[src/rtl/imem_pkg.sv]
// Shared constants and types for the boot-loaded instruction memory.
package imem_pkg;

  localparam int DEPTH_DEF  = 32;
  localparam int ADDR_W_DEF = 5;
  localparam int LEN_W      = 6;
  localparam int BCNT_W     = 2;

  localparam logic [31:0] NOP = 32'h0000_0000;

  typedef enum logic [1:0] {
    ST_IDLE  = 2'd0,
    ST_LOAD  = 2'd1,
    ST_WRITE = 2'd2,
    ST_DONE  = 2'd3
  } state_e;

  // A load length is usable when it names at least one word and fits the RAM.
  function automatic logic len_legal(input logic [LEN_W-1:0] len, input int depth);
    return (len != '0) && (int'(len) <= depth);
  endfunction

endpackage

[src/rtl/imem_ram.sv]
// Instruction storage: synchronous single-port write, combinational read.
// No reset on the array so contents survive a controller reset.
module imem_ram #(
  parameter int DEPTH  = 32,
  parameter int ADDR_W = 5
) (
  input  logic              clk,
  input  logic              we,
  input  logic [ADDR_W-1:0] waddr,
  input  logic [31:0]       wdata,
  input  logic [ADDR_W-1:0] raddr,
  output logic [31:0]       rdata
);

  logic [31:0] mem_q [DEPTH];

  // Single write port, one word per cycle when the controller commits a buffer.
  always_ff @(posedge clk) begin
    if (we) mem_q[waddr] <= wdata;
  end

  assign rdata = mem_q[raddr];

endmodule

[src/rtl/imem_boot_ctrl.sv]
// Boot controller: assembles a big-endian byte stream into 32-bit words,
// writes them into the instruction RAM, and holds the CPU stalled until the
// requested number of words has landed.
module imem_boot_ctrl
  import imem_pkg::*;
#(
  parameter int DEPTH  = DEPTH_DEF,
  parameter int ADDR_W = ADDR_W_DEF
) (
  input  logic             Clk,
  input  logic             Reset,
  input  logic             Start,
  input  logic [LEN_W-1:0] Len,
  input  logic [7:0]       RxData,
  input  logic             RxValid,
  output logic             RxReady,
  input  logic [31:0]      CpuAddr,
  output logic [31:0]      CpuInst,
  output logic             CpuStall,
  output logic             Done,
  output logic             Err
);

  state_e              state_q, state_d;
  logic [LEN_W-1:0]    len_q, len_d;
  logic [ADDR_W-1:0]   word_cnt_q, word_cnt_d;
  logic [BCNT_W-1:0]   byte_cnt_q, byte_cnt_d;
  logic [31:0]         buf_q, buf_d;
  logic                err_q, err_d;

  logic                ram_we;
  logic [31:0]         ram_rdata;
  logic                start_ok;
  logic                last_word;

  assign start_ok  = len_legal(Len, DEPTH);
  // Word counter is narrower than Len; widen it before comparing with Len-1.
  assign last_word = (LEN_W'(word_cnt_q) == (len_q - LEN_W'(1)));

  // State, counters and assembly buffer; reset wins over every other input.
  always_ff @(posedge Clk) begin
    if (Reset) begin
      state_q    <= ST_IDLE;
      len_q      <= '0;
      word_cnt_q <= '0;
      byte_cnt_q <= '0;
      buf_q      <= '0;
      err_q      <= 1'b0;
    end else begin
      state_q    <= state_d;
      len_q      <= len_d;
      word_cnt_q <= word_cnt_d;
      byte_cnt_q <= byte_cnt_d;
      buf_q      <= buf_d;
      err_q      <= err_d;
    end
  end

  // Next-state logic: accept Start only when idle/done, shift bytes in LOAD,
  // commit one word per WRITE cycle.
  always_comb begin
    state_d    = state_q;
    len_d      = len_q;
    word_cnt_d = word_cnt_q;
    byte_cnt_d = byte_cnt_q;
    buf_d      = buf_q;
    err_d      = err_q;
    ram_we     = 1'b0;

    unique case (state_q)
      ST_IDLE, ST_DONE: begin
        if (Start) begin
          if (start_ok) begin
            state_d    = ST_LOAD;
            len_d      = Len;
            word_cnt_d = '0;
            byte_cnt_d = '0;
            err_d      = 1'b0;
          end else begin
            err_d = 1'b1;
          end
        end
      end
      ST_LOAD: begin
        // RxReady is high throughout LOAD, so RxValid alone means a handshake.
        if (RxValid) begin
          buf_d      = {buf_q[23:0], RxData};
          byte_cnt_d = byte_cnt_q + BCNT_W'(1);
          if (byte_cnt_q == BCNT_W'(3)) state_d = ST_WRITE;
        end
      end
      ST_WRITE: begin
        ram_we = 1'b1;
        if (last_word) begin
          state_d = ST_DONE;
        end else begin
          word_cnt_d = word_cnt_q + ADDR_W'(1);
          state_d    = ST_LOAD;
        end
      end
      default: state_d = ST_IDLE;
    endcase
  end

  imem_ram #(
    .DEPTH  (DEPTH),
    .ADDR_W (ADDR_W)
  ) u_ram (
    .clk   (Clk),
    .we    (ram_we),
    .waddr (word_cnt_q),
    .wdata (buf_q),
    .raddr (CpuAddr[ADDR_W+1:2]),
    .rdata (ram_rdata)
  );

  // Only the word-index bits of the PC select an instruction.
  logic unused_addr_bits;
  assign unused_addr_bits = ^{CpuAddr[31:ADDR_W+2], CpuAddr[1:0]};

  assign RxReady  = (state_q == ST_LOAD);
  assign CpuStall = (state_q != ST_DONE);
  assign Done     = (state_q == ST_DONE);
  assign Err      = err_q;
  // Feed NOPs while stalled so a speculative fetch never sees half-loaded code.
  assign CpuInst  = CpuStall ? NOP : ram_rdata;

endmodule

[config.mk]
export PLATFORM = asap7
export DESIGN_NAME = imem_boot_ctrl
export DESIGN_NICKNAME = d
export VERILOG_FILES = /design/src/rtl/imem_pkg.sv /design/src/rtl/imem_ram.sv /design/src/rtl/imem_boot_ctrl.sv
export SDC_FILE = /design/constraint.sdc
export NUM_CORES = 1
export LEC_CHECK = 0
export BUFFER_PORTS_ARGS = -buffer_cell BUFx3_ASAP7_75t_R
export CAP_MARGIN = 20
export CELL_PAD_IN_SITES_DETAIL_PLACEMENT = 2
export CELL_PAD_IN_SITES_GLOBAL_PLACEMENT = 2
export CORE_UTILIZATION = 42
export CORNER = TC
export DETAILED_ROUTE_END_ITERATION = 16
export PLACE_DENSITY = 0.87
export SLEW_MARGIN = 15
export SYNTH_ARGS = -nofsm -noshare
export SYNTH_HDL_FRONTEND = slang
export SYNTH_HIERARCHICAL = 1
export SYNTH_MINIMUM_KEEP_SIZE = 0
export SYNTH_SLANG_ARGS = --single-unit
[constraint.sdc]
# times in ps, capacitances in fF
create_clock -name Clk -period 420 [get_ports Clk]
set_input_delay 63 -clock Clk [delete_from_list [all_inputs] [get_ports Clk]]
set_output_delay 63 -clock Clk [all_outputs]
set_load 2 [all_outputs]
==> results.toml, run 1 <==
[place]
dp_slack_ps = -27.8
place_area_sq_um = 724
dp_hpwl_mm = 12.2
portBuffers = 58
gp_congestion = 0.573

[power_and_ir_drop]
leakage_nw = 778
power_w = 0.00655
ir_drop_v = 0.00451
powerDensity_nw_per_um2 = 8510

[drt]
first_pass_iters = 4
drc_errors = 0
wire_per_inst_um = 3.25
via_per_inst = 8.32
drt_iter0_drc = 1137
routed_wl_mm = 20.3
ant_nets = 0
vias = 52000

[setup_path]
end_kind = "output port"
r2r_end = "u_ram/mem_q[12][6]"
required_ps = 357
crit_arrival_ps = 392
rr_worst_depth = 7
cp_max_fo = 2
crit_path_start_kind = "register"
reg2reg_slack_ps = 23
crit-reg2reg-launch = "word_cnt_q[1]"
worstSetupPathType = "reg -> out"
crit_start = "u_ram/mem_q[30][7]"

[synthesis]
ys.flop_type = "DFFHQNx1"
ys_warn_count = 33
yosysTopAreaCell = "DFFHQNx1"
synth_cells = 5746
synth_area_leaders = "DFFHQNx1 (44%), AO21x1 (11%), NOR2x1 (9.5%)"
ys_seq_elements = 1072
yosysSeqAreaShare_pct = 43.5
synthTopCellsByCount = "DFFHQNx1 (1072), AO21x1 (898), NOR2x1 (777)"
synth_top_area_share_pct = 43.5
syn_area_sq_um = 718
synthesis.nets = 5796
syn_avg_cell_area_sq_um = 0.125
yosysMostFrequentCell = "DFFHQNx1"
async_flop_share_pct = 0
synth.distinct_cells = 33

[outcome]
violations = "negative setup slack"
outcome = "finished, violations left"

[die]
pin_count = 86
die_y_um = 43.4
dieWidth_um = 43.4
dieArea_sq_um = 1880
start_util_pct = 42.4
core_sq_um = 1700
rows = 152

[clocking]
worstSkewPairLatency_ps = 114
cts_buffer_depth = 3
cts_htree_levels = 2
ctsRootBufferMaster = "BUFx8"
cts.sinks = 1072
cts_tree = "built"
cts_buffers = 58
path_clk_slew_ps = 17

[timing]
drv_slew = 0
tightest_slew_ps = 236
hold_violations = 0
min_period_ps = 455
finClkSkew_ps = 12.1
setup_viol = 32
period_share_pct = 108
setup_ws_ps = -35.3
rsz0062_at_grt = "yes"
fmax_mhz = 2200
max-slew-margin-rel_pct = 26.2

[flow_run]
max-cap-violations = 0

[final_layout]
syn2layout_area_growth_pct = 7.21
fin_nets = 5870
antenna_cells = 0
fin_area_sq_um = 770
layout-drive-gt1-share_pct = 25.1
post-route-util_pct = 45.4

[grt]
grt_max_degree = 61
gr-usage-all-layers_pct = 12.2
grt_pass1_wl_mm = 29.0
grt_pass1_vias = 48800
grt_overflow = 0

[min_path]
hp-class = "in -> reg"
hold_depth = 4
min_from = "Len[0]"
holdPathEnd = "len_q[0]"
worst max-delay path by stage:
| stage | to | slack, ps | cells after the start |
|---|---|---|---|
| final | CpuInst[7] | -35 | 7 |
| after global routing | CpuInst[7] | -55 | 7 |
| after CTS | CpuInst[14] | -48 | 7 |
| after detailed placement | CpuInst[0] | -28 | 10 |
| after global placement | CpuInst[24] | -28 | 10 |
| after floorplan | CpuInst[0] | 61 | 9 |
critical path: stages, from the launching register on:
cell and delay, ps:
DFFHQNx1 58, NAND2x1 11, OA211x2 38, OR3x1 30, AO33x2 49, AO221x1 41, AND2x2 29, BUFx6f 19
final cells by class:
type,count,area (sq um)
clock buffers,92,24.7
clock inverters,15,1.60
fillers,10100,925
inverters,573,25.1
multi-input cells,3559,336
flip-flops and latches,1072,313
well taps,381,11.1
repair buffers,556,59.1
where the power goes:
part           switching, W  internal (W)
registers         0.0000852       0.00322
logic              0.000499      0.000376
clock network       0.00111       0.00125
total               0.00170       0.00485
cells by family (layout without fill, tap and decap cells):
group / count (synthesis) / count (layout) / synth area share [%]
AND/OR/NAND/NOR: 1893 / 1893 / 23.3
buffers and inverters: 1115 / 1236 / 9.73
AO/OA/AOI/OAI: 1660 / 1660 / 23.3
XOR/XNOR: 6 / 6 / 0.134
flip-flops: 1072 / 1072 / 43.5
per-layer routing:
metal / vias to the layer above / track usage (%) / wire length (um)
M6: 2 / 0 / 7
M3: 2612 / 27.1 / 10600
M7: - / 0 / 1
M2: 30000 / 28.3 / 7670
M1: 19200 / - / -
M5: 6 / 1.40 / 285
M4: 220 / 2.01 / 1810
state kept, by name, indices dropped and copies added (netlist names):
register and count:
u_ram/mem_q 1024, buf_q 32, len_q 6, word_cnt_q 5, byte_cnt_q 2, state_q 2
Err 1
what timing repair did:
action                                  CTS  global route
endpoints found under the setup margin   32            32
cloned                                    0             0
resized for setup                        28            11
pin swaps                               185           109
setup buffers                           142            49
hold buffers                             18             0
hold endpoints to repair                 17             0
through the flow:
stage	TNS [ps]	hold WS, ps	instances
floorplan	0	56.8	5746
global placement	-539	59.2	5932
detailed placement	-569	59.5	5932
CTS	-1010	1.58	6199
global route	-1227	2.36	6248
finish	-804	14.1	6248
placed cells by master, fill, tap and decap left out, drive strengths merged, types with 57 or more instances in the layout:
| cell type | Yosys | routed |
|---|---|---|
| OR4 | 66 | 66 |
| OA21 | 132 | 132 |
| INV | 573 | 587 |
| OR3 | 145 | 145 |
| OA211 | 555 | 555 |
| AO21 | 898 | 898 |
| NOR2 | 779 | 779 |
| AND3 | 146 | 146 |
| NAND2 | 670 | 670 |
| AND2 | 57 | 57 |
| BUF | 542 | 648 |
| DFFHQN | 1072 | 1072 |
(Power assumes the default switching activity.)
==> run 2, diff against run 1 <==
- PLACE_DENSITY: 0.87 -> default
- PLACE_DENSITY_LB_ADDON: default -> 0.1
==> run 2 against run 1 <==
Against the previous run: first-iteration DRC count is 15% higher; combinational power up 0.6%; sequential power hardly changed; the run still ends with negative setup slack unresolved; largest power group unchanged; register-to-register slack better by 5 ps; worst setup slack worse by 3.4 ps; sequential cell count unchanged; power barely moved; critical path depth is the same; via count fell by 1.4%.
==> results.toml, run 2 (same netlist as run 1, synthesis figures left out) <==
[drt]
routed_wl_mm = 20.0
vias = 51200
first_pass_iters = 4
drt_iter0_drc = 1313
wire_per_inst_um = 3.17
drc_errors = 0
ant_nets = 0
via_per_inst = 8.12

[setup_path]
reg2reg_slack_ps = 27
worstSetupPathType = "reg -> out"
crit_arrival_ps = 396
end_kind = "output port"
crit_path_start_kind = "register"
cp_max_fo = 2
required_ps = 357

[die]
dieArea_sq_um = 1880
dieWidth_um = 43.4
pin_count = 86
core_sq_um = 1700
start_util_pct = 42.4
die_y_um = 43.4
rows = 152

[final_layout]
layout-drive-gt1-share_pct = 25.9
layout_common_cells = "DFFHQNx1 (1072), AO21x1 (898), NOR2x1 (777)"
reg.largest.list = "u_ram/mem_q x1024, buf_q x32, len_q x6"
antenna_cells = 0
post-route-util_pct = 45.8
largest-register = "u_ram/mem_q"
fin_area_sq_um = 776
largest_reg_flops = 1024
final_common_cell = "DFFHQNx1"
syn2layout_area_growth_pct = 8.00
fin_nets = 5931

[power_and_ir_drop]
leakage_nw = 789
ir_drop_v = 0.00481
power_w = 0.00656
powerDensity_nw_per_um2 = 8450

[grt]
grt_pass1_vias = 47300
grt_max_degree = 72
grt_overflow = 0
grt_pass1_wl_mm = 28.7
gr-usage-all-layers_pct = 12.3

[flow_run]
max-cap-violations = 0

[clocking]
worstSkewPairLatency_ps = 117
cts_buffer_depth = 3
cts_htree_levels = 2
cts_tree = "built"
ctsRootBufferMaster = "BUFx8"
cts.sinks = 1072
cts_buffers = 61
path_clk_slew_ps = 20

[timing]
min_period_ps = 459
max-slew-margin-rel_pct = 26.2
fmax_mhz = 2180
setup_ws_ps = -38.7
rsz0062_at_grt = "yes"
hold_violations = 0
tightest_slew_ps = 236
whs_ps = 12.9
period_share_pct = 109
setup_viol = 32
drv_slew = 0
finClkSkew_ps = 14.9

[min_path]
hp-class = "in -> reg"

[place]
dp_hpwl_mm = 12.2
portBuffers = 58
gp_congestion = 0.559
place_area_sq_um = 723

[outcome]
outcome = "finished, violations left"
violations = "negative setup slack"
==> run 2: final timing paths <==
check                       from                  end  cells past startpoint
min reg2reg                  Err                  Err                      1
max reg2reg        word_cnt_q[3]  u_ram/mem_q[22][10]                      7
max          u_ram/mem_q[22][14]          CpuInst[14]                      7
min                    RxData[2]             buf_q[2]                      3
==> run 2: cell type report <==
type	instances	area [sq um]
inverter	573	25.1
clock buffer	106	25.5
fill	10700	920
tap	381	11.1
sequential	1072	313
multi-input combinational	3559	336
clock inverter	6	0.627
timing repair buffer	614	64.9
==> run 2: report_power, final <==
part / switching (W) / internal, W / leakage [nW] / total, W
Sequential: 0.0000833 / 0.00322 / 229 / 0.00331
Clock: 0.00111 / 0.00126 / 39.7 / 0.00237
Combinational: 0.000495 / 0.000384 / 520 / 0.000880
==> run 2: what timing repair did <==
item	CTS	global route
endpoints found under the hold margin	18	0
setup buffers	191	49
pin swaps	288	99
gates resized for setup	29	31
hold buffers	22	0
setup endpoints to repair	32	37
cloned	0	3
==> run 2: through the flow <==
step                worst slack [ps]  TNS, ps  cells
global placement               -25.4     -471   5934
global route                   -58.6    -1265   6311
detailed placement             -26.6     -478   5934
finish                         -38.7     -750   6311
floorplan                       60.6        0   5746
CTS                            -57.0    -1074   6259
==> run 2: metal layers <==
metal	wire, um	GRT usage, %
M2	8590	29.9
M6	0	0
M7	0	0
M5	272	1.34
M4	1070	1.44
M3	10100	26.5
==> run 2: critical path, cell delays in order, from the launching register on <==
cell      delay (ps)
DFFHQNx1          58
NAND2x1           11
OA211x2           35
OR3x1             32
AO33x2            47
AO221x1           45
AND2x2            30
BUFx6f            19
==> run 3, diff against run 2 <==
- RECOVER_POWER: default -> 50
==> run 3 against run 2 <==
Against the previous run: the flow still finishes with violations (negative setup slack); maximum frequency about the same; global-route usage unchanged; combinational power is 0.6% lower; largest cell class unchanged; non-clock buffer count unchanged.
==> results.toml, run 3 (same netlist as run 1, synthesis figures left out) <==
[outcome]
outcome = "finished, violations left"
violations = "negative setup slack"

[drt]
drc_errors = 0
vias = 51100
ant_nets = 0
first_pass_iters = 4
via_per_inst = 8.10
routed_wl_mm = 20.0
wire_per_inst_um = 3.17
drt_iter0_drc = 1278

[clocking]
path_clk_slew_ps = 20
cts.sinks = 1072
worstSkewPairLatency_ps = 116
cts_htree_levels = 2
cts_tree = "built"
ctsRootBufferMaster = "BUFx8"
cts_buffers = 61
cts_buffer_depth = 3

[timing]
drv_slew = 0
tightest_slew_ps = 292
max-slew-margin-rel_pct = 8.82
setup_viol = 43
rsz0062_at_grt = "yes"
whs_ps = 12.6
fmax_mhz = 2180
finClkSkew_ps = 14.9
setup_tns_ps = -771
hold_violations = 0
setup_ws_ps = -38.6
min_period_ps = 459
period_share_pct = 109

[final_layout]
layout_common_cells = "DFFHQNx1 (1072), AO21x1 (898), NOR2x1 (779)"
largest_reg_flops = 1024
antenna_cells = 0
final_common_cell = "DFFHQNx1"
multi_input_area_sq_um = 336
final-seq-area_sq_um = 313
syn2layout_area_growth_pct = 7.58
reg.largest.list = "u_ram/mem_q x1024, buf_q x32, len_q x6"
largest-register = "u_ram/mem_q"
layout-drive-gt1-share_pct = 25.9
fillCellCount = 10700
fin_nets = 5931

[power_and_ir_drop]
p_int_w = 0.00486
p_switching_w = 0.00169
ir_drop_v = 0.00480
leakage_nw = 778
pwr-share-clk_pct = 36.1
power_frac_comb_pct = 13.4
p_seq_share_pct = 50.5
powerDensity_nw_per_um2 = 8480
switching_share_pct = 25.7

[setup_path]
cpPeakStageDelay_ps = 58
crit_path_start_kind = "register"
worstSetupPathType = "reg -> out"
required_ps = 357
cp_slowest_cell = "DFFHQNx1"
end_kind = "output port"
crit_chain = "NAND2x1 > OA211x2 > OR3x1 > AO33x2 > AO221x1 > AND2x2 > BUFx6f"
cp_max_fo = 2
path_buf_inv = 1
crit_arrival_ps = 396
cp_top_family = "compound AO/OA/AOI/OAI gates"

[place]
dp_hpwl_mm = 12.2
gp_congestion = 0.559
dp_slack_ps = -26.6
portBuffers = 58

[grt]
grt_max_degree = 72
grt_pass1_vias = 47300
grt_pass1_wl_mm = 28.7
gr-usage-all-layers_pct = 12.3
grt_overflow = 0

[die]
rows = 152
die_y_um = 43.4
pin_count = 86
core_sq_um = 1700
dieArea_sq_um = 1880
dieWidth_um = 43.4
start_util_pct = 42.4

[flow_run]
max-cap-violations = 0

[min_path]
hp-class = "in -> reg"
==> run 3: changes by cell type in the layout (fill, tap and decap cells not counted) <==
cell	change
BUFx10	-5
BUFx2	+64
BUFx3	-36
BUFx5	+1
BUFx6f	-24
NOR2x1	+2
NOR2x2	-2
==> run 3: through the flow <==
step,cell area [sq um],util (%),cells,total power (W)
6_report,773,45.6,6311,0.00655
5_1_grt,773,45.6,6311,0.00670
3_5_place_dp,723,42.6,5934,0.00428
3_3_place_gp,723,42.6,5934,0.00427
2_1_floorplan,718,-,5746,0.00411
4_1_cts,769,45.4,6259,0.00657
==> run 3: final cells by class <==
type,count,area share [%]
Timing Repair Buffer,614,8.02
Clock buffer,106,3.30
Sequential cell,1072,40.4
Multi-Input combinational cell,3559,43.5
Inverter,573,3.25
Tap cell,381,1.44
Clock inverter,6,0.0811
==> run 3: final timing paths <==
path	startpoint	to	slack, ps	cells after the start
hold reg to reg	Err	Err	59	1
setup reg to reg	word_cnt_q[1]	u_ram/mem_q[10][2]	-7	7
hold / removal	RxData[2]	buf_q[2]	13	3
setup / recovery	u_ram/mem_q[22][14]	CpuInst[14]	-39	7
==> run 3: tightest hold or removal path, stage by stage <==
cell,delay [ps]
BUFx3,12
OR2x2,22
OA211x2,25
==> run 3: what timing repair did <==
item	CTS	global route
endpoints found under the hold margin	18	0
pin swaps	288	99
cloned	0	3
setup buffers	191	49
hold buffers	22	0
endpoints found under the setup margin	32	37
gates resized for setup	29	31
==> run 3: power by group through the flow <==
stage | clock (W) | combinational, W | sequential (W)
4_1_cts | 0.00239 | 0.000875 | 0.00331
2_1_floorplan | 0 | 0.000704 | 0.00340
3_3_place_gp | 0 | 0.000856 | 0.00341
6_report | 0.00237 | 0.000875 | 0.00331
3_5_place_dp | 0 | 0.000861 | 0.00341
5_1_grt | 0.00248 | 0.000919 | 0.00331
==> run 3: per-layer routing <==
| metal | wire [um] | track usage, % | vias up |
|---|---|---|---|
| M7 | 0 | 0 | - |
| M6 | 0 | 0 | 0 |
| M5 | 283 | 1.34 | 0 |
| M4 | 1080 | 1.44 | 155 |
| M3 | 10100 | 26.5 | 1731 |
| M2 | 8580 | 29.9 | 30000 |
| M1 | - | - | 19300 |
